<file path="src/rtl/hcms29xx_ctrl.sv">
// Serial controller for a daisy-chain of HCMS-29xx dot-matrix displays: device bring-up,
// framed dot/control transfers over valid/ready, divided display clock and BLANK PWM.
module hcms29xx_ctrl #(
    parameter int          N_UNITS    = 2,
    parameter int          UNIT_W     = 20,
    parameter int          UNIT_H     = 8,
    parameter int          CLK_DIV    = 4,
    parameter int          RST_CYCLES = 32,
    parameter logic [7:0]  CMD_INIT   = 8'h7F,
    parameter int          PWM_BITS   = 6,
    localparam int         FRAME_BITS = N_UNITS * UNIT_W * UNIT_H
) (
    input  logic                  clk,
    input  logic                  rst,
    input  logic [FRAME_BITS-1:0] frame_data,
    input  logic                  frame_valid,
    output logic                  frame_ready,
    input  logic [7:0]            cmd_word,
    input  logic                  cmd_valid,
    output logic                  cmd_ready,
    input  logic [PWM_BITS-1:0]   duty,
    output logic                  busy,
    output logic                  dev_rst_n,
    output logic                  dev_clk,
    output logic                  dev_dout,
    output logic                  dev_rs,
    output logic                  dev_ce_n,
    output logic                  dev_blank
);

    localparam int BIT_CNT_W = $clog2(FRAME_BITS + 1);
    localparam int DIV_CNT_W = $clog2(CLK_DIV + 1);
    localparam int RST_CNT_W = $clog2(RST_CYCLES + 1);

    localparam logic [BIT_CNT_W-1:0] FRAME_LEN = BIT_CNT_W'(FRAME_BITS);
    localparam logic [BIT_CNT_W-1:0] CMD_LEN   = BIT_CNT_W'(8);
    localparam logic [DIV_CNT_W-1:0] DIV_LAST  = DIV_CNT_W'(CLK_DIV - 1);
    localparam logic [RST_CNT_W-1:0] RST_LAST  = RST_CNT_W'(RST_CYCLES - 1);

    // Bring-up states are numbered below S_IDLE so BLANK forcing is a single compare.
    localparam logic [3:0] S_RST       = 4'd0;
    localparam logic [3:0] S_CLR_SETUP = 4'd1;
    localparam logic [3:0] S_CLR_SHIFT = 4'd2;
    localparam logic [3:0] S_CLR_LATCH = 4'd3;
    localparam logic [3:0] S_INI_SETUP = 4'd4;
    localparam logic [3:0] S_INI_SHIFT = 4'd5;
    localparam logic [3:0] S_INI_LATCH = 4'd6;
    localparam logic [3:0] S_IDLE      = 4'd7;
    localparam logic [3:0] S_SETUP     = 4'd8;
    localparam logic [3:0] S_SHIFT     = 4'd9;
    localparam logic [3:0] S_LATCH     = 4'd10;

    logic [3:0]            state_q,     state_d;
    logic [RST_CNT_W-1:0]  rst_cnt_q,   rst_cnt_d;
    logic [BIT_CNT_W-1:0]  bit_cnt_q,   bit_cnt_d;
    logic [BIT_CNT_W-1:0]  len_q,       len_d;
    logic [DIV_CNT_W-1:0]  div_cnt_q,   div_cnt_d;
    logic                  half_q,      half_d;
    logic                  rs_type_q,   rs_type_d;
    logic [FRAME_BITS-1:0] shreg_q,     shreg_d;
    logic [PWM_BITS-1:0]   pwm_cnt_q,   pwm_cnt_d;
    logic [PWM_BITS-1:0]   duty_r_q,    duty_r_d;
    logic                  dev_rst_n_q, dev_rst_n_d;
    logic                  dev_clk_q,   dev_clk_d;
    logic                  dev_dout_q,  dev_dout_d;
    logic                  dev_rs_q,    dev_rs_d;
    logic                  dev_ce_n_q,  dev_ce_n_d;
    logic                  dev_blank_q, dev_blank_d;

    always_comb begin
        state_d     = state_q;
        rst_cnt_d   = rst_cnt_q;
        bit_cnt_d   = bit_cnt_q;
        len_d       = len_q;
        div_cnt_d   = div_cnt_q;
        half_d      = half_q;
        rs_type_d   = rs_type_q;
        shreg_d     = shreg_q;
        dev_rst_n_d = dev_rst_n_q;
        dev_clk_d   = dev_clk_q;
        dev_dout_d  = dev_dout_q;
        dev_rs_d    = dev_rs_q;
        dev_ce_n_d  = dev_ce_n_q;

        case (state_q)
            S_RST: begin
                dev_rst_n_d = 1'b0;
                if (rst_cnt_q == RST_LAST) begin
                    dev_rst_n_d = 1'b1;
                    rst_cnt_d   = '0;
                    shreg_d     = '0;
                    rs_type_d   = 1'b0;
                    len_d       = FRAME_LEN;
                    state_d     = S_CLR_SETUP;
                end else begin
                    rst_cnt_d = rst_cnt_q + RST_CNT_W'(1);
                end
            end

            // A command wins over a simultaneous frame offer.
            S_IDLE: begin
                if (cmd_valid) begin
                    shreg_d                   = '0;
                    shreg_d[FRAME_BITS-1 -: 8] = cmd_word;
                    rs_type_d                 = 1'b1;
                    len_d                     = CMD_LEN;
                    state_d                   = S_SETUP;
                end else if (frame_valid) begin
                    shreg_d   = frame_data;
                    rs_type_d = 1'b0;
                    len_d     = FRAME_LEN;
                    state_d   = S_SETUP;
                end
            end

            S_CLR_SETUP, S_INI_SETUP, S_SETUP: begin
                dev_rs_d  = rs_type_q;
                bit_cnt_d = '0;
                div_cnt_d = '0;
                half_d    = 1'b0;
                case (state_q)
                    S_CLR_SETUP: state_d = S_CLR_SHIFT;
                    S_INI_SETUP: state_d = S_INI_SHIFT;
                    default:     state_d = S_SHIFT;
                endcase
            end

            // Each bit period: CLK_DIV clk low (data launched at its start), CLK_DIV clk high.
            S_CLR_SHIFT, S_INI_SHIFT, S_SHIFT: begin
                if (bit_cnt_q == len_q) begin
                    dev_ce_n_d = 1'b1;
                    dev_clk_d  = 1'b0;
                    div_cnt_d  = '0;
                    half_d     = 1'b0;
                    case (state_q)
                        S_CLR_SHIFT: state_d = S_CLR_LATCH;
                        S_INI_SHIFT: state_d = S_INI_LATCH;
                        default:     state_d = S_LATCH;
                    endcase
                end else begin
                    dev_ce_n_d = 1'b0;
                    dev_clk_d  = half_q;
                    if (!half_q && div_cnt_q == '0) begin
                        dev_dout_d = shreg_q[FRAME_BITS-1];
                        shreg_d    = shreg_q << 1;
                    end
                    if (div_cnt_q == DIV_LAST) begin
                        div_cnt_d = '0;
                        half_d    = !half_q;
                        if (half_q) begin
                            bit_cnt_d = bit_cnt_q + BIT_CNT_W'(1);
                        end
                    end else begin
                        div_cnt_d = div_cnt_q + DIV_CNT_W'(1);
                    end
                end
            end

            S_CLR_LATCH, S_INI_LATCH, S_LATCH: begin
                dev_ce_n_d = 1'b1;
                dev_clk_d  = 1'b0;
                if (div_cnt_q == DIV_LAST) begin
                    div_cnt_d = '0;
                    if (half_q) begin
                        half_d   = 1'b0;
                        dev_rs_d = 1'b0;
                        if (state_q == S_CLR_LATCH) begin
                            shreg_d                    = '0;
                            shreg_d[FRAME_BITS-1 -: 8] = CMD_INIT;
                            rs_type_d                  = 1'b1;
                            len_d                      = CMD_LEN;
                            state_d                    = S_INI_SETUP;
                        end else begin
                            state_d = S_IDLE;
                        end
                    end else begin
                        half_d = 1'b1;
                    end
                end else begin
                    div_cnt_d = div_cnt_q + DIV_CNT_W'(1);
                end
            end

            default: state_d = S_RST;
        endcase
    end

    // Free-running PWM; a new duty only takes effect at the start of a period.
    always_comb begin
        pwm_cnt_d   = pwm_cnt_q + PWM_BITS'(1);
        duty_r_d    = (pwm_cnt_q == '1) ? duty : duty_r_q;
        dev_blank_d = (state_q < S_IDLE) ? 1'b1 : (pwm_cnt_q >= duty_r_q);
    end

    always_ff @(posedge clk) begin
        if (rst) begin
            state_q     <= S_RST;
            rst_cnt_q   <= '0;
            bit_cnt_q   <= '0;
            len_q       <= '0;
            div_cnt_q   <= '0;
            half_q      <= 1'b0;
            rs_type_q   <= 1'b0;
            shreg_q     <= '0;
            pwm_cnt_q   <= '0;
            duty_r_q    <= '0;
            dev_rst_n_q <= 1'b0;
            dev_clk_q   <= 1'b0;
            dev_dout_q  <= 1'b0;
            dev_rs_q    <= 1'b0;
            dev_ce_n_q  <= 1'b1;
            dev_blank_q <= 1'b1;
        end else begin
            state_q     <= state_d;
            rst_cnt_q   <= rst_cnt_d;
            bit_cnt_q   <= bit_cnt_d;
            len_q       <= len_d;
            div_cnt_q   <= div_cnt_d;
            half_q      <= half_d;
            rs_type_q   <= rs_type_d;
            shreg_q     <= shreg_d;
            pwm_cnt_q   <= pwm_cnt_d;
            duty_r_q    <= duty_r_d;
            dev_rst_n_q <= dev_rst_n_d;
            dev_clk_q   <= dev_clk_d;
            dev_dout_q  <= dev_dout_d;
            dev_rs_q    <= dev_rs_d;
            dev_ce_n_q  <= dev_ce_n_d;
            dev_blank_q <= dev_blank_d;
        end
    end

    assign busy        = (state_q != S_IDLE);
    assign cmd_ready   = (state_q == S_IDLE);
    assign frame_ready = (state_q == S_IDLE) && !cmd_valid;
    assign dev_rst_n   = dev_rst_n_q;
    assign dev_clk     = dev_clk_q;
    assign dev_dout    = dev_dout_q;
    assign dev_rs      = dev_rs_q;
    assign dev_ce_n    = dev_ce_n_q;
    assign dev_blank   = dev_blank_q;

endmodule

</file>
<file path="config.mk">
export PLATFORM = asap7
export DESIGN_NAME = hcms29xx_ctrl
export DESIGN_NICKNAME = d
export VERILOG_FILES = /design/src/rtl/hcms29xx_ctrl.sv
export SDC_FILE = /design/constraint.sdc
export NUM_CORES = 1
export LEC_CHECK = 0
export BUFFER_PORTS_ARGS = -buffer_cell BUFx2_ASAP7_75t_R
export CAP_MARGIN = 20
export CORE_MARGIN = 0.75
export CORE_UTILIZATION = 57
export CORNER = TC
export CTS_CLUSTER_SIZE = 12
export DETAILED_ROUTE_END_ITERATION = 12
export PLACE_DENSITY = 0.8
export SETUP_SLACK_MARGIN = 20.0
export SYNTH_ARGS = -nofsm -noshare
export SYNTH_HDL_FRONTEND = slang
export SYNTH_SLANG_ARGS = --single-unit
export TNS_END_PERCENT = 100
</file>
<file path="constraint.sdc">
# times in ps, capacitances in fF
create_clock -name clk -period 420 [get_ports clk]
set_input_delay 21 -clock clk [delete_from_list [all_inputs] [get_ports clk]]
set_output_delay 21 -clock clk [all_outputs]
set_load 1 [all_outputs]
</file>
### Word-level counts from Yosys, hierarchy flattened

Index checks and enable logic that the tools add are counted.

* flip-flop bits (word level): 371
* input bits: 338
* logic and storage cells: 126

* add/sub/neg operators: 4
* $lt $le $gt $ge: 2
* eq/ne operators: 26
* mux-type cells: 54
* bitwise operators: 1
* reductions and logical operators: 23

Operator list (number)
* two-way mux 320 bit: 8
* case mux 320 bit (4 select lines): 1
* two-way mux 9 bit: 9
* case mux 9 bit (3 select lines): 1
* two-way mux 4 bit: 6
* case mux 4 bit (5 select lines): 1
* != test 2 bit (second input constant): 9
* case mux 9 bit (2 select lines): 1
* equality test 4 x 3 -> 1 bit (second input constant): 4
* case mux 4 bit (2 select lines): 2
* two-way mux 1 bit: 15
* adder 6 x 1 -> 6 bit (second input constant): 2
* equality test 4 bit (second input constant): 3
* adder 9 x 1 -> 9 bit (second input constant): 1
* equality test 9 bit: 1
* case mux 3 bit (3 select lines): 1
* AND reduction 3 bit: 3
* OR reduction 3 bit: 3
* equality test 4 x 2 -> 1 bit (second input constant): 2
* AND reduction 8 bit: 1
* equality test 6 x 5 -> 1 bit (second input constant): 1
* equality test 6 bit (second input constant): 1
* >= comparator 6 bit: 1
* two-way mux 3 bit: 2
* other kinds (22): 31

### Depth between registers and ports, before layout

Gate-level depths: netlist of run 1.

* depth in word-level cells: 5
* depth in mapped cells: 13
* depth with buffers taken out: 8

### Worst setup path after synthesis of run 1

Ideal clock, no wire load.

* path type: reg-to-reg
* start point: reg state_q[0]
* end point: reg len_q[3]
* setup time: 17.8 ps
* arrival time: 351.6 ps
* required time: 402.2 ps
* slack: 50.5 ps
* cell stages (with the launch flop): 10
* path buffers: 3
* period minus slack after synthesis: 369.5 ps
* path through: DFFHQNx1 -> BUFx3 -> XOR2x2 -> OA211x2 -> AOI221x1 -> NAND2x2 -> BUFx2 -> BUFx2 -> OA21x2 -> OA21x2

* cells in the longest elaborated chain, start to end: 4
* elaborated cells on any way between the ends: 14

RTL lines
* start: declaration: RTL line 53 `logic [3:0] state_q, state_d;`
* start signal: assignment: RTL line 214 `state_q <= state_d;`
* equality test 4 x 2 -> 1 bit (tied with other cells): RTL line 85, 167
* OR reduction 3 bit: RTL line 85 `case (state_q)`
* != test 2 bit (no source line) or nonzero test 3 bit (tied branches)
* AND reduction 6 bit (no source line)
* end signal: assignment: RTL line 217 `len_q <= len_d;`
* end: declaration: RTL line 56 `logic [BIT_CNT_W-1:0] len_q, len_d;`

Several ways; a longest one is shown, not always the timed one.
A chain may end at the register's enable or synchronous reset.

### Worst setup path after layout of run 1

* start point: reg state_q[0]
* end point: reg shreg_q[93]

* cells in the longest elaborated chain, start to end: 4
* elaborated cells on any way between the ends: 20

RTL lines
* equality test 4 x 2 -> 1 bit (tied with other cells): RTL line 85
* OR reduction 3 bit: RTL line 85
* != test 2 bit (no source line) or nonzero test 4 bit (tied branches)
* AND reduction 8 bit (no source line)
* end signal: assignment: RTL line 221 `shreg_q <= shreg_d;`
* end: declaration: RTL line 60 `logic [FRAME_BITS-1:0] shreg_q, shreg_d;`

Several ways; a longest one is shown, not always the timed one.

==> summary.md, run 1 <==
| Metric | Value |
|---|---|
| Outcome | finished, violations left |
| Failing checks | slew limit, setup timing |
| P_leak | roughly 270 nW |
| Crit-path slowest cell | BUFx10 |
| Yosys cell types | 39 |
| Buf/Inv on CP | 2 |
| R2r setup slk | -38 ps |
| Hold_ws | 2.653 ps |
| Final instance area | between 200 and 300 um^2 |
| Placer congestion estimate | 0.5806 |
| Hold path cells | 4 |
| Power share of the combinational group | around 56% |
| Synth area leader | DFFHQNx1 |
| Clock sink total | 363 |
| NetSw | roughly 2.1 mW |
| Detailed placement HPWL | roughly 4000 um |
| RSZ-0062 raised after global routing | true |
| All-layer global routing usage | between 10% and 20% |
| Cts bufs inserted | 36 |
| Area Growth Syn to Fin | 12.84% |
| CP Launch Type | flip-flop |
| Hold path endpoint | shreg_q[140]$_SDFFE_PP0P_ |
| # diodes | 0 |
| Post-Route Skew | 8.330 ps |
| Synth Net Count | 2,467 |
| Die height | 23.05 um |
| Placed Area | 284.3 um^2 |
| Initial core utilization | 57.61% |
| FFs w/ async S/R, synth | 0% |
| Hold Path Origin | frame_data[140] |
| Avg WL per Cell | 2.489 um |
| Critical path's largest stage delay | 81 ps |
| Worst reg2reg path depth | 7 |
| Vias in the first global route | 19,829 |
| DRT iter0 DRCs | 1,074 |
| Synthesized area | 264.8 um^2 |
| Main synth FF type | DFFHQNx1 |
| Placed Cells | 2,438 |
| Clock Pin Slew Worst Setup and Hold Paths | around 12 ps |
| CP required | 496 ps |
| First-pass GRT wire length | 9810 um |
| Die Width | 23.05 um |
| Maximum net fanout on the critical path | 84 |
| Min cycle time layout | 457.8 ps |
| Worst path top cell family by delay | buffers and inverters |
| Final core utilization | 65.01% |
| I/O pin count | 347 |
| Sequential-to-total area share from yosys stat | between 30% and 40% |
| Share of cells above drive strength 1 | a little under two fifths |
| FILL cells | 2,268 |
| CTS tree | done |
| Deepest clock path buffer count | 3 |
| Worst skew pair latency | just over 90 ps |
| Final period util | 109.0% |
| HP Class | primary input to flip-flop |
| Congestion Overflow GR | 0 |
| Power share of the sequential group | 28.2% |
| VDD IR max | 9.293 mV |
| Largest net degree at the start of global routing | 203 |
| CTS H-tree depth | 2 |
| FP Rows | 79 |
| CTS root buf | BUFx8 |
| Yosys synthesis warning count | 1 |
| # port buffers | 346 |
| Clock Power Share | 16.2% |
| Max-cap violations | 0 |
| Worst setup path class | flip-flop to flip-flop |
| Nets | 2,689 |
| Area contributors post-synth | DFFHQNx1, OA211x2, AO32x1, OR3x1, BUFx2 |
| DRC errors left | 0 |
| Post-route setup slack | -37.79 ps |
| Routed Wire Length | 6244 um |
| CP arrival | about 530 ps |
| Setup WS pre-CTS | roughly 34 ps |
| Rel. slew slack | -23.43% |
| ANT nets after route | 0 |
| #FFs+latches synth | 363 |
| Final setup vio count | 121 |
| Internal power | ~3.7 mW |
| Worst Tran Pin Value | 395.0 ps |
| Average size of a mapped cell | 0.1244 um^2 |
| Pre-Repair DR Iteration Count | 5 |
| Total core area | about 460 um^2 |
| Post-Syn Instances | 2,129 |
| Vias/cell | 8.817 |
| Critical path endpoint category | flip-flop |
| Area share of the largest cell type after synthesis | 39.98% |
| Post-CTS Setup Bufs | 0 |
| Switch share | 35.99% |
| Die area | 531.4 um^2 |
| Non-filler cells, final | 2,509 |
| PwrDens | 19,570 nW/um^2 |
| Final Max Slew Viols | between 100 and 150 |
| R2r endpoint | shreg_q[93]$_SDFFE_PP0P_ |
| Launch point of the worst reg-to-reg path | state_q[0]$_SDFFE_PP0P_ |
| CP cell instances | NOR2x1 -> AND3x1 -> BUFx12 -> BUFx10 -> AO32x1 -> OR3x1 -> OA211x2 |
| Final Hold Viols | 0 |
| Vias | 22,121 |
| Max Clk Rate | 2184 MHz |
## layout make-up
cell class | instances | area (um^2) | share of cell area, %
Timing Repair Buffer | 445 | 37.08 | 12.41
Clock buffer | 37 | 11.14 | 3.728
Inverter | 348 | 15.35 | 5.139
Sequential cell | 363 | 105.9 | 35.44
Clock inverter | 1 | 0.3499 | 0.1171
Multi-Input combinational cell | 1157 | 124.4 | 41.62
Tap cell | 158 | 4.607 | 1.542
## power groups by stage
stage                     clock [mW]  sequential [mW]  combinational [mW]
final                          0.948             1.65                3.25
after global routing           0.986             1.66                3.39
after CTS                      0.951             1.65                3.20
after detailed placement           0             1.67                3.18
after global placement             0             1.67                3.14
after floorplan                    0             1.66                2.86
## cells by family after synthesis
| family | after synthesis | share of synthesized area (%) |
|---|---|---|
| AND/OR/NAND/NOR | 420 | 14.15 |
| flip-flops | 363 | 39.98 |
| buffers and inverters | 609 | 13.08 |
| XOR/XNOR | 9 | 0.5452 |
| AO/OA/AOI/OAI | 728 | 32.25 |
## worst register-to-register path: cells and delay by family, from the launching register on
kind                   cells  stage delay (ps)
flip-flops                 1               76
buffers and inverters      2              185
AO/OA/AOI/OAI              2              100
AND/OR/NAND/NOR            3               85
## worst max path at each step
| stage | from | to | slack (ps) | depth (start not counted) |
|---|---|---|---|---|
| 2_1_floorplan | state_q[0]$_SDFFE_PP0P_ | len_q[3]$_SDFFE_PP0P_ | 51 | 9 |
| 3_3_place_gp | state_q[0]$_SDFFE_PP0P_ | shreg_q[55]$_SDFFE_PP0P_ | 40 | 9 |
| 3_5_place_dp | state_q[0]$_SDFFE_PP0P_ | shreg_q[126]$_SDFFE_PP0P_ | 34 | 9 |
| 4_1_cts | state_q[0]$_SDFFE_PP0P_ | busy | 23 | 6 |
| 5_1_grt | state_q[0]$_SDFFE_PP0P_ | busy | 12 | 6 |
| 6_report | state_q[0]$_SDFFE_PP0P_ | shreg_q[93]$_SDFFE_PP0P_ | -38 | 7 |
## registers in the layout, indices dropped and copies added (netlist names)
| register | flops |
|---|---|
| bit_cnt_q | 9 |
| len_q | 2 |
| dev_rs | 1 |
| rst_cnt_q | 6 |
| div_cnt_q | 3 |
| dev_ce_n | 1 |
| state_q | 4 |
| shreg_q | 320 |
| dev_dout | 1 |
| duty_r_q | 6 |
| dev_rst_n | 1 |
| dev_blank | 1 |
| pwm_cnt_q | 6 |
| dev_clk | 1 |
| half_q | 1 |
## cell usage in the layout (no fill, tap or decap), types with 6 or more instances in the layout
cell	instances
AO21x1	19
NOR2x1	6
OA211x2	327
OR2x2	11
BUFx16f	32
OAI21x1	14
BUFx2	379
XOR2x2	6
OR4x1	8
AO32x1	314
NAND2x1	17
DFFHQNx1	361
INVx1	344
BUFx10	7
BUFx6f	25
AOI211x1	10
AOI21x1	9
AND3x1	19
BUFx3	27
AND2x2	17
OR3x1	326
OA21x2	21
## layer usage
layer	wire, um	track usage (%)	up-vias
M1	-	-	8322
M2	2034	32.68	11408
M3	3006	26.59	2124
M4	947	3.805	267
M5	257	3.489	0
M6	0	0	0
M7	0	0	-
## Yosys cell counts, drive strengths merged, types with 8 or more instances
master    n
AO32    314
BUF     261
AND2     17
OR4       8
AOI21     9
OA211   327
AO21     19
OAI21    14
OA21     21
OR3     326
INV     348
AND3     19
AOI211   10
NAND2    20
OR2      11
DFFHQN  363
## metrics by stage
stage	power, mW	TNS, ps
2_1_floorplan	4.524	0
3_5_place_dp	4.854	0
3_3_place_gp	4.818	0
6_report	5.847	-2660
5_1_grt	6.037	0
4_1_cts	5.801	0
## repair_timing
item                                    CTS  global route
endpoints found under the setup margin    1           191
pin swaps                                 0            11
endpoints found under the hold margin    20             2
resized for setup                         2             9
hold buffers                             31             2
Power figures use the tool's default switching activity.
==> run 2, diff against run 1 <==
--- a/config.mk
+++ b/config.mk
@@ -5,10 +5,11 @@
 export SDC_FILE = /design/constraint.sdc
 export NUM_CORES = 1
 export LEC_CHECK = 0
+export ABC_AREA = 1
 export BUFFER_PORTS_ARGS = -buffer_cell BUFx2_ASAP7_75t_R
 export CAP_MARGIN = 20
 export CORE_MARGIN = 0.75
-export CORE_UTILIZATION = 57
+export CORE_UTILIZATION = 59
 export CORNER = TC
 export CTS_CLUSTER_SIZE = 12
 export DETAILED_ROUTE_END_ITERATION = 12
==> run 2 against run 1 <==
Compared with the run above:
- area after synthesis rose by 34%
- die area rose by 28%
- worst setup slack improved by 52 ps
- critical path depth rose by 7
- the run now ends clean
- register-to-register slack improved by 52 ps
==> summary.md, run 2 <==
| Metric | Value |
|---|---|
| Initial core utilization | 59.72% |
| Nets | 3,671 |
| Final Max Slew Viols | 0 |
| Max Clk Rate | 2462 MHz |
| Top Registers | shreg_q: 320 flops, bit_cnt_q: 9 flops |
| Hold_ws | 4.678 ps |
| Routed Wire Length | approximately 8000 um |
| CP Launch Type | flip-flop |
| Multi-input logic area | 208.3 um^2 |
| Post-Syn Instances | 2,506 |
| GR peak layer | M2 |
| M4 WL | ~820 um |
| ANT nets after route | 0 |
| CTS H-tree depth | 2 |
| CP arrival | just under 500 ps |
| Largest Register | shreg_q |
| WL M2 | roughly 2700 um |
| Worst skew pair latency | 93 ps |
| RSZ-0062 raised after global routing | true |
| Pre-Repair DR Iteration Count | 6 |
| Sum Neg Setup Slack | 0 ps |
| Deepest clock path buffer count | 3 |
| Placed Area | 372.8 um^2 |
| HP Class | primary input to flip-flop |
| Die height | 26.06 um |
| VDD IR max | ~8.3 mV |
| Top-count cell post-synth | DFFHQNx1 |
| Outcome | completed |
| Synthesized area | 355.8 um^2 |
| Hold path cells | 5 |
| Area share of the largest cell type after synthesis | 29.75% |
| Die area | 678.9 um^2 |
| Max-cap violations | 0 |
| Hold Path Origin | frame_data[129] |
| All-layer global routing usage | around 14% |
| Post-Route Skew | 10.16 ps |
| Buf/Inv on CP | 7 |
| Final period util | 96.70% |
| Clock Pin Slew Worst Setup and Hold Paths | 13 ps |
| FP Rows | 90 |
| Vias | approximately 27,000 |
| Sequential-to-total area share from yosys stat | 29.75% |
| Yosys cell types | 34 |
| #FFs+latches synth | between 300 and 400 |
| PwrDens | 13,260 nW/um^2 |
| Vias/cell | 7.543 |
| Total core area | 595.7 um^2 |
| Placer congestion estimate | 0.5588 |
| CTS tree | done |
| Crit-path slowest cell | DFFHQNx1 |
| Yosys synthesis warning count | 1 |
| Main synth FF type | DFFHQNx1 |
| Final instance area | 428.9 um^2 |
| R2r setup slk | 14 ps |
| CP cell instances | BUFx3 -> INVx3 -> NOR2x2 -> NAND2x2 -> INVx5 -> NOR2x2 -> INVx2 -> NOR2x2 -> OAI21x1 -> BUFx6f -> BUFx4f -> NAND3x1 -> AOI21x1 -> BUFx2 |
| Share of cells above drive strength 1 | 37.72% |
| Clock sink total | around 360 |
| Commonest non-fill, non-tap cell in the layout | BUFx2 |
| Area contributors post-synth | DFFHQNx1, AOI21x1, AO22x1, OAI21x1, NAND3x2 |
| Largest net degree at the start of global routing | 106 |
| Max reg flops | 320 |
| R2r endpoint | shreg_q[20]$_SDFFE_PP0P_ |
| # diodes | 0 |
| Worst reg2reg path depth | 14 |
| Average size of a mapped cell | around 0.14 um^2 |
| First-pass GRT wire length | about 13,000 um |
| Hold path endpoint | shreg_q[129]$_SDFFE_PP0P_ |
| Register area | 105.9 um^2 |
| Worst Tran Pin Value | approximately 230 ps |
| P_leak | between 300 and 400 nW |
| Worst setup path class | flip-flop to flip-flop |
| # port buffers | 346 |
| Congestion Overflow GR | 0 |
| Die Width | 26.06 um |
| Detailed placement HPWL | 4767 um |
| Final setup vio count | 0 |
| Most Frequent Cell on Critical Path | NOR2x2 |
| DRT iter0 DRCs | 433 |
| M4 Use GR | 3.002% |
| Placed Cells | 2,871 |
| Launch point of the worst reg-to-reg path | state_q[3]$_SDFFE_PP0P_ |
| FFs w/ async S/R, synth | 0% |
| M3 Resource Use GR | 30.86% |
| Routed M3 length | 4210 um |
| Min cycle time layout | 406.1 ps |
| Vias in the first global route | 25,752 |
| Area Growth Syn to Fin | 20.56% |
| Synth area leader | DFFHQNx1 |
| Critical path endpoint category | flip-flop |
| Rel. slew slack | ~29% |
| CTS root buf | BUFx8 |
| Leading cell types in the layout, fill and taps excluded | BUFx2, DFFHQNx1, INVx1 |
| Critical path's largest stage delay | 71 ps |
| M2 Track Usage GR | between 30% and 40% |
| FILL cells | 2,406 |
| Final Hold Viols | 0 |
| Non-filler cells, final | 3,515 |
| CP required | 502 ps |
| Worst path top cell family by delay | buffers and inverters |
| Maximum net fanout on the critical path | 23 |
| Cts bufs inserted | 36 |
| Synth Net Count | 2,844 |
| Synth cell count leaders | DFFHQNx1, INVx1, AOI21x1 |
| I/O pin count | 347 |
| Avg WL per Cell | around 2.3 um |
| DRC errors left | 0 |
==> run 2: changes by cell type after synthesis, sizes merged, moves of 15 or more <==
cell   delta
OA211   -325
NAND3   +321
OA21     -15
AOI21   +345
INV      +16
AO32    -314
OR3     -318
OAI21   +334
AO22    +312
NOR2     +54
NAND2    +31
==> run 2: cell type report <==
type                       instances  area share [%]
timing repair buffer            1048           19.03
clock buffer                      37           2.597
multi-input combinational       1520           48.57
inverter                         364           3.756
sequential                       363           24.68
tap                              180           1.224
clock inverter                     3          0.1496
==> run 2: worst max path at each step <==
stage / end / start / depth (start not counted)
2_1_floorplan: shreg_q[238]$_SDFFE_PP0P_ / state_q[0]$_SDFFE_PP0P_ / 13
5_1_grt: shreg_q[20]$_SDFFE_PP0P_ / state_q[3]$_SDFFE_PP0P_ / 14
4_1_cts: frame_ready / state_q[3]$_SDFFE_PP0P_ / 7
6_report: shreg_q[20]$_SDFFE_PP0P_ / state_q[3]$_SDFFE_PP0P_ / 14
3_3_place_gp: shreg_q[141]$_SDFFE_PP0P_ / state_q[3]$_SDFFE_PP0P_ / 11
3_5_place_dp: shreg_q[141]$_SDFFE_PP0P_ / state_q[3]$_SDFFE_PP0P_ / 11
==> run 2: kinds of logic (layout without fill, tap and decap cells) <==
kind of cell,after synthesis,after routing,synth area share [%]
AOI/OAI and AO/OA,1039,1039,35.27
buffers and inverters,623,1452,11.79
and+or+nand+nor,474,474,22.87
DFF,363,363,29.75
xor gates and xnor gates,7,7,0.3155
==> run 2: worst register-to-register path, delay by kind of cell, from the launching register on <==
family                 cells  stage delay (ps)
AO/OA/AOI/OAI              2               35
AND/OR/NAND/NOR            5              119
flip-flops                 1               71
buffers and inverters      7              170
==> run 2: timing repair <==
action                                  4_1_cts  5_1_grt
resized for setup                             0        9
setup buffers                                 0        1
endpoints found under the setup margin        0       13
endpoints found under the hold margin       329       20
hold buffers                                583       20
==> run 2: where the power goes <==
part / internal, mW / total [mW] / leakage [nW] / switching (mW)
Clock: 0.566 / 0.977 / 18.2 / 0.412
Sequential: 1.07 / 1.10 / 79.4 / 0.0210
Combinational: 0.672 / 3.61 / 266 / 2.94
==> run 2: through the flow <==
step / util, % / power (mW) / setup slack [ps]
floorplan: - / 4.645 / 88.49
global placement: 62.58 / 4.614 / 58.20
detailed placement: 62.58 / 4.623 / 50.66
CTS: 71.69 / 5.673 / 27.31
global route: 72.00 / 5.840 / 11.82
finish: 72.00 / 5.686 / 13.87
==> run 2: layer usage <==
metal / vias up / share of wire, %
M2: 14288 / 34
M7: - / 0
M1: 10150 / -
M3: 1785 / 53
M4: 289 / 10
M5: 2 / 3.4
M6: 0 / 0
==> run 3, diff against run 2 <==
--- a/config.mk
+++ b/config.mk
@@ -13,6 +13,7 @@
 export CORNER = TC
 export CTS_CLUSTER_SIZE = 12
 export DETAILED_ROUTE_END_ITERATION = 12
+export GPL_TIMING_DRIVEN = 0
 export PLACE_DENSITY = 0.8
 export SETUP_SLACK_MARGIN = 20.0
 export SYNTH_ARGS = -nofsm -noshare
==> run 3 against run 2 <==
Compared with the run above:
- sequential share of layout area fell by 0.68 points
- sequential power about the same
- via count rose by 2.6%
- critical path depth shrank 3
- register-to-register slack gained 20 ps
- hold slack worse by 0.53 ps
- wire length rose by 3.7%
- maximum frequency rose by 5.1%
- non-clock buffer count is 151 higher
- core utilization grew 2.0 points
- flip-flop and latch count stayed put
- clock skew shrank 1.7 ps
- critical endpoint is now shreg_q[106]$_SDFFE_PP0P_
- largest power group unchanged
==> summary.md, run 3 (synthesis gave the netlist of run 2 again) <==
| Metric | Value |
|---|---|
| Vias | around 27,000 |
| Final period util | 91.98% |
| First-pass GRT wire length | 13,120 um |
| Routed Wire Length | a little over 8000 um |
| Stages on worst setup path | 11 |
| Post-Route Skew | 8.454 ps |
| Vias/cell | 7.428 |
| VDD IR max | 7.642 mV |
| I/O pin count | 347 |
| Congestion Overflow GR | 0 |
| Placed Area | 386.1 um^2 |
| Hold_ws | between 4 and 5 ps |
| Commonest non-fill, non-tap cell in the layout | BUFx2 |
| Initial core utilization | 59.72% |
| Crit-path slowest cell | DFFHQNx1 |
| Vias in the first global route | 26,400 |
| Launch point of the worst reg-to-reg path | state_q[2]$_SDFFE_PP0P_ |
| Rel. slew slack | 70.72% |
| Post-CTS Setup Bufs | 0 |
| Clock Pin Slew Worst Setup and Hold Paths | 12 ps |
| Area Growth Syn to Fin | 23.98% |
| Top Registers | shreg_q: 320 flops, bit_cnt_q: 9 flops |
| CP cell instances | BUFx4f -> NAND2x1 -> NOR2x2 -> OAI21x1 -> OAI21x1 -> NOR2x1 -> NAND2x2 -> BUFx2 -> BUFx2 -> OAI21x1 -> AOI21x1 |
| Cts bufs inserted | 36 |
| Max Clk Rate | between 2000 and 3000 MHz |
| Pre-Repair DR Iteration Count | 6 |
| Worst Tran Pin Value | 93.69 ps |
| CTS H-tree depth | 2 |
| Setup WS pre-CTS | 42.09 ps |
| All-layer global routing usage | between 10% and 20% |
| R2r setup slk | 34 ps |
| Final instance area | around 440 um^2 |
| Min cycle time layout | between 300 and 400 ps |
| Worst reg2reg path depth | 11 |
| Worst path top cell family by delay | buffers and inverters |
| Maximum net fanout on the critical path | 10 |
| CP arrival | approximately 460 ps |
| Most Frequent Cell on Critical Path | OAI21x1 |
| Setup crit start | state_q[2]$_SDFFE_PP0P_ |
| R2r endpoint | shreg_q[106]$_SDFFE_PP0P_ |
| CP endpoint | shreg_q[106]$_SDFFE_PP0P_ |
| Largest net degree at the start of global routing | 13 |
| Leading cell types in the layout, fill and taps excluded | BUFx2, DFFHQNx1, INVx1 |
| DRT iter0 DRCs | 468 |
| Hold path cells | 5 |
| Final Hold Viols | 0 |
| Largest Register | shreg_q |
| Final core utilization | 74.04% |
| Post-route setup slack | roughly 34 ps |
| Buf/Inv on CP | 3 |
| Sum Neg Setup Slack | 0 ps |
| Detailed placement HPWL | ~5500 um |
| DRC errors left | 0 |
| Placer congestion estimate | 0.5717 |
| Die height | 26.06 um |
| Total core area | slightly below 600 um^2 |
| RSZ-0062 raised after global routing | false |
| Clock sink total | 363 |
| Final Max Slew Viols | 0 |
| Die area | 678.9 um^2 |
| FILL cells | 2,551 |
| Deepest clock path buffer count | 3 |
| CTS tree | done |
| CTS root buf | BUFx8 |
| Die Width | 26.06 um |
| CP Launch Type | flip-flop |
| Final setup vio count | 0 |
| Routed M3 length | 4321 um |
| Avg WL per Cell | 2.262 um |
| HP Class | primary input to flip-flop |
| Worst skew pair latency | a little over 90 ps |
| CP required | 491 ps |
| # diodes | 0 |
| Max-cap violations | 0 |
| Outcome | completed |
| Critical path's largest stage delay | between 50 and 60 ps |
| ANT nets after route | 0 |
| FP Rows | 90 |
| Share of cells above drive strength 1 | a little over 40% |
| Critical path endpoint category | flip-flop |
| PwrDens | 14,030 nW/um^2 |
| P_leak | 378.2 nW |
| M4 WL | 771 um |
| # port buffers | approximately 340 |
| WL M2 | 2893 um |
| Worst setup path class | flip-flop to flip-flop |
| Nets | roughly 3,800 |
| Max reg flops | 320 |
[run 3: cell count changes in the layout (fill, tap and decap cells not counted), sizes merged]
cell / delta
BUF: +151
INV: -2
[run 3: layer usage]
layer,share of wire (%),track usage (%)
M7,0,0
M6,0,0
M5,3.6,3.300
M4,9.3,3.133
M3,52,31.68
M2,35,32.80
[run 3: power by group]
part           switching [mW]  internal (mW)
Sequential             0.0180           1.08
Combinational            3.09           1.04
Clock                   0.404          0.561
Total                    3.51           2.68
[run 3: area by class of cell]
class | instances | area, um^2 | share of cell area, %
Multi-Input combinational cell | 1520 | 208.0 | 47.15
Sequential cell | 363 | 105.9 | 24.00
Buffer | 259 | 25.89 | 5.870
Timing Repair Buffer | 940 | 68.53 | 15.54
Clock buffer | 37 | 11.14 | 2.525
Tap cell | 180 | 5.249 | 1.190
Inverter | 364 | 16.08 | 3.646
Clock inverter | 1 | 0.3499 | 0.07933
[run 3: worst min path at each step]
stage,start,to,slack (ps)
final,frame_data[96],shreg_q[96]$_SDFFE_PP0P_,4
after global routing,frame_data[138],shreg_q[138]$_SDFFE_PP0P_,0.08
after CTS,frame_data[123],shreg_q[123]$_SDFFE_PP0P_,0.03
after detailed placement,duty[0],duty_r_q[0]$_SDFFE_PP0P_,49
after global placement,duty[4],duty_r_q[4]$_SDFFE_PP0P_,48
after floorplan,duty[0],duty_r_q[0]$_SDFFE_PP0P_,28
[run 3: worst min-delay path, cell delays in order]
cell	delay [ps]
BUFx2	15
BUFx2	18
AO22x1	23
NAND3x1	19
AOI21x1	10
[run 3: repair_timing]
action / CTS / global route
hold endpoints to repair: 329 / 8
resized for setup: 1 / 2
endpoints found under the setup margin: 1 / 5
hold buffers: 588 / 8
[run 3: stage by stage]
stage	total power [mW]	std cells
floorplan	4.645	2506
global placement	5.111	3030
detailed placement	5.132	3030
CTS	6.172	3656
global route	6.342	3664
finish	6.188	3664
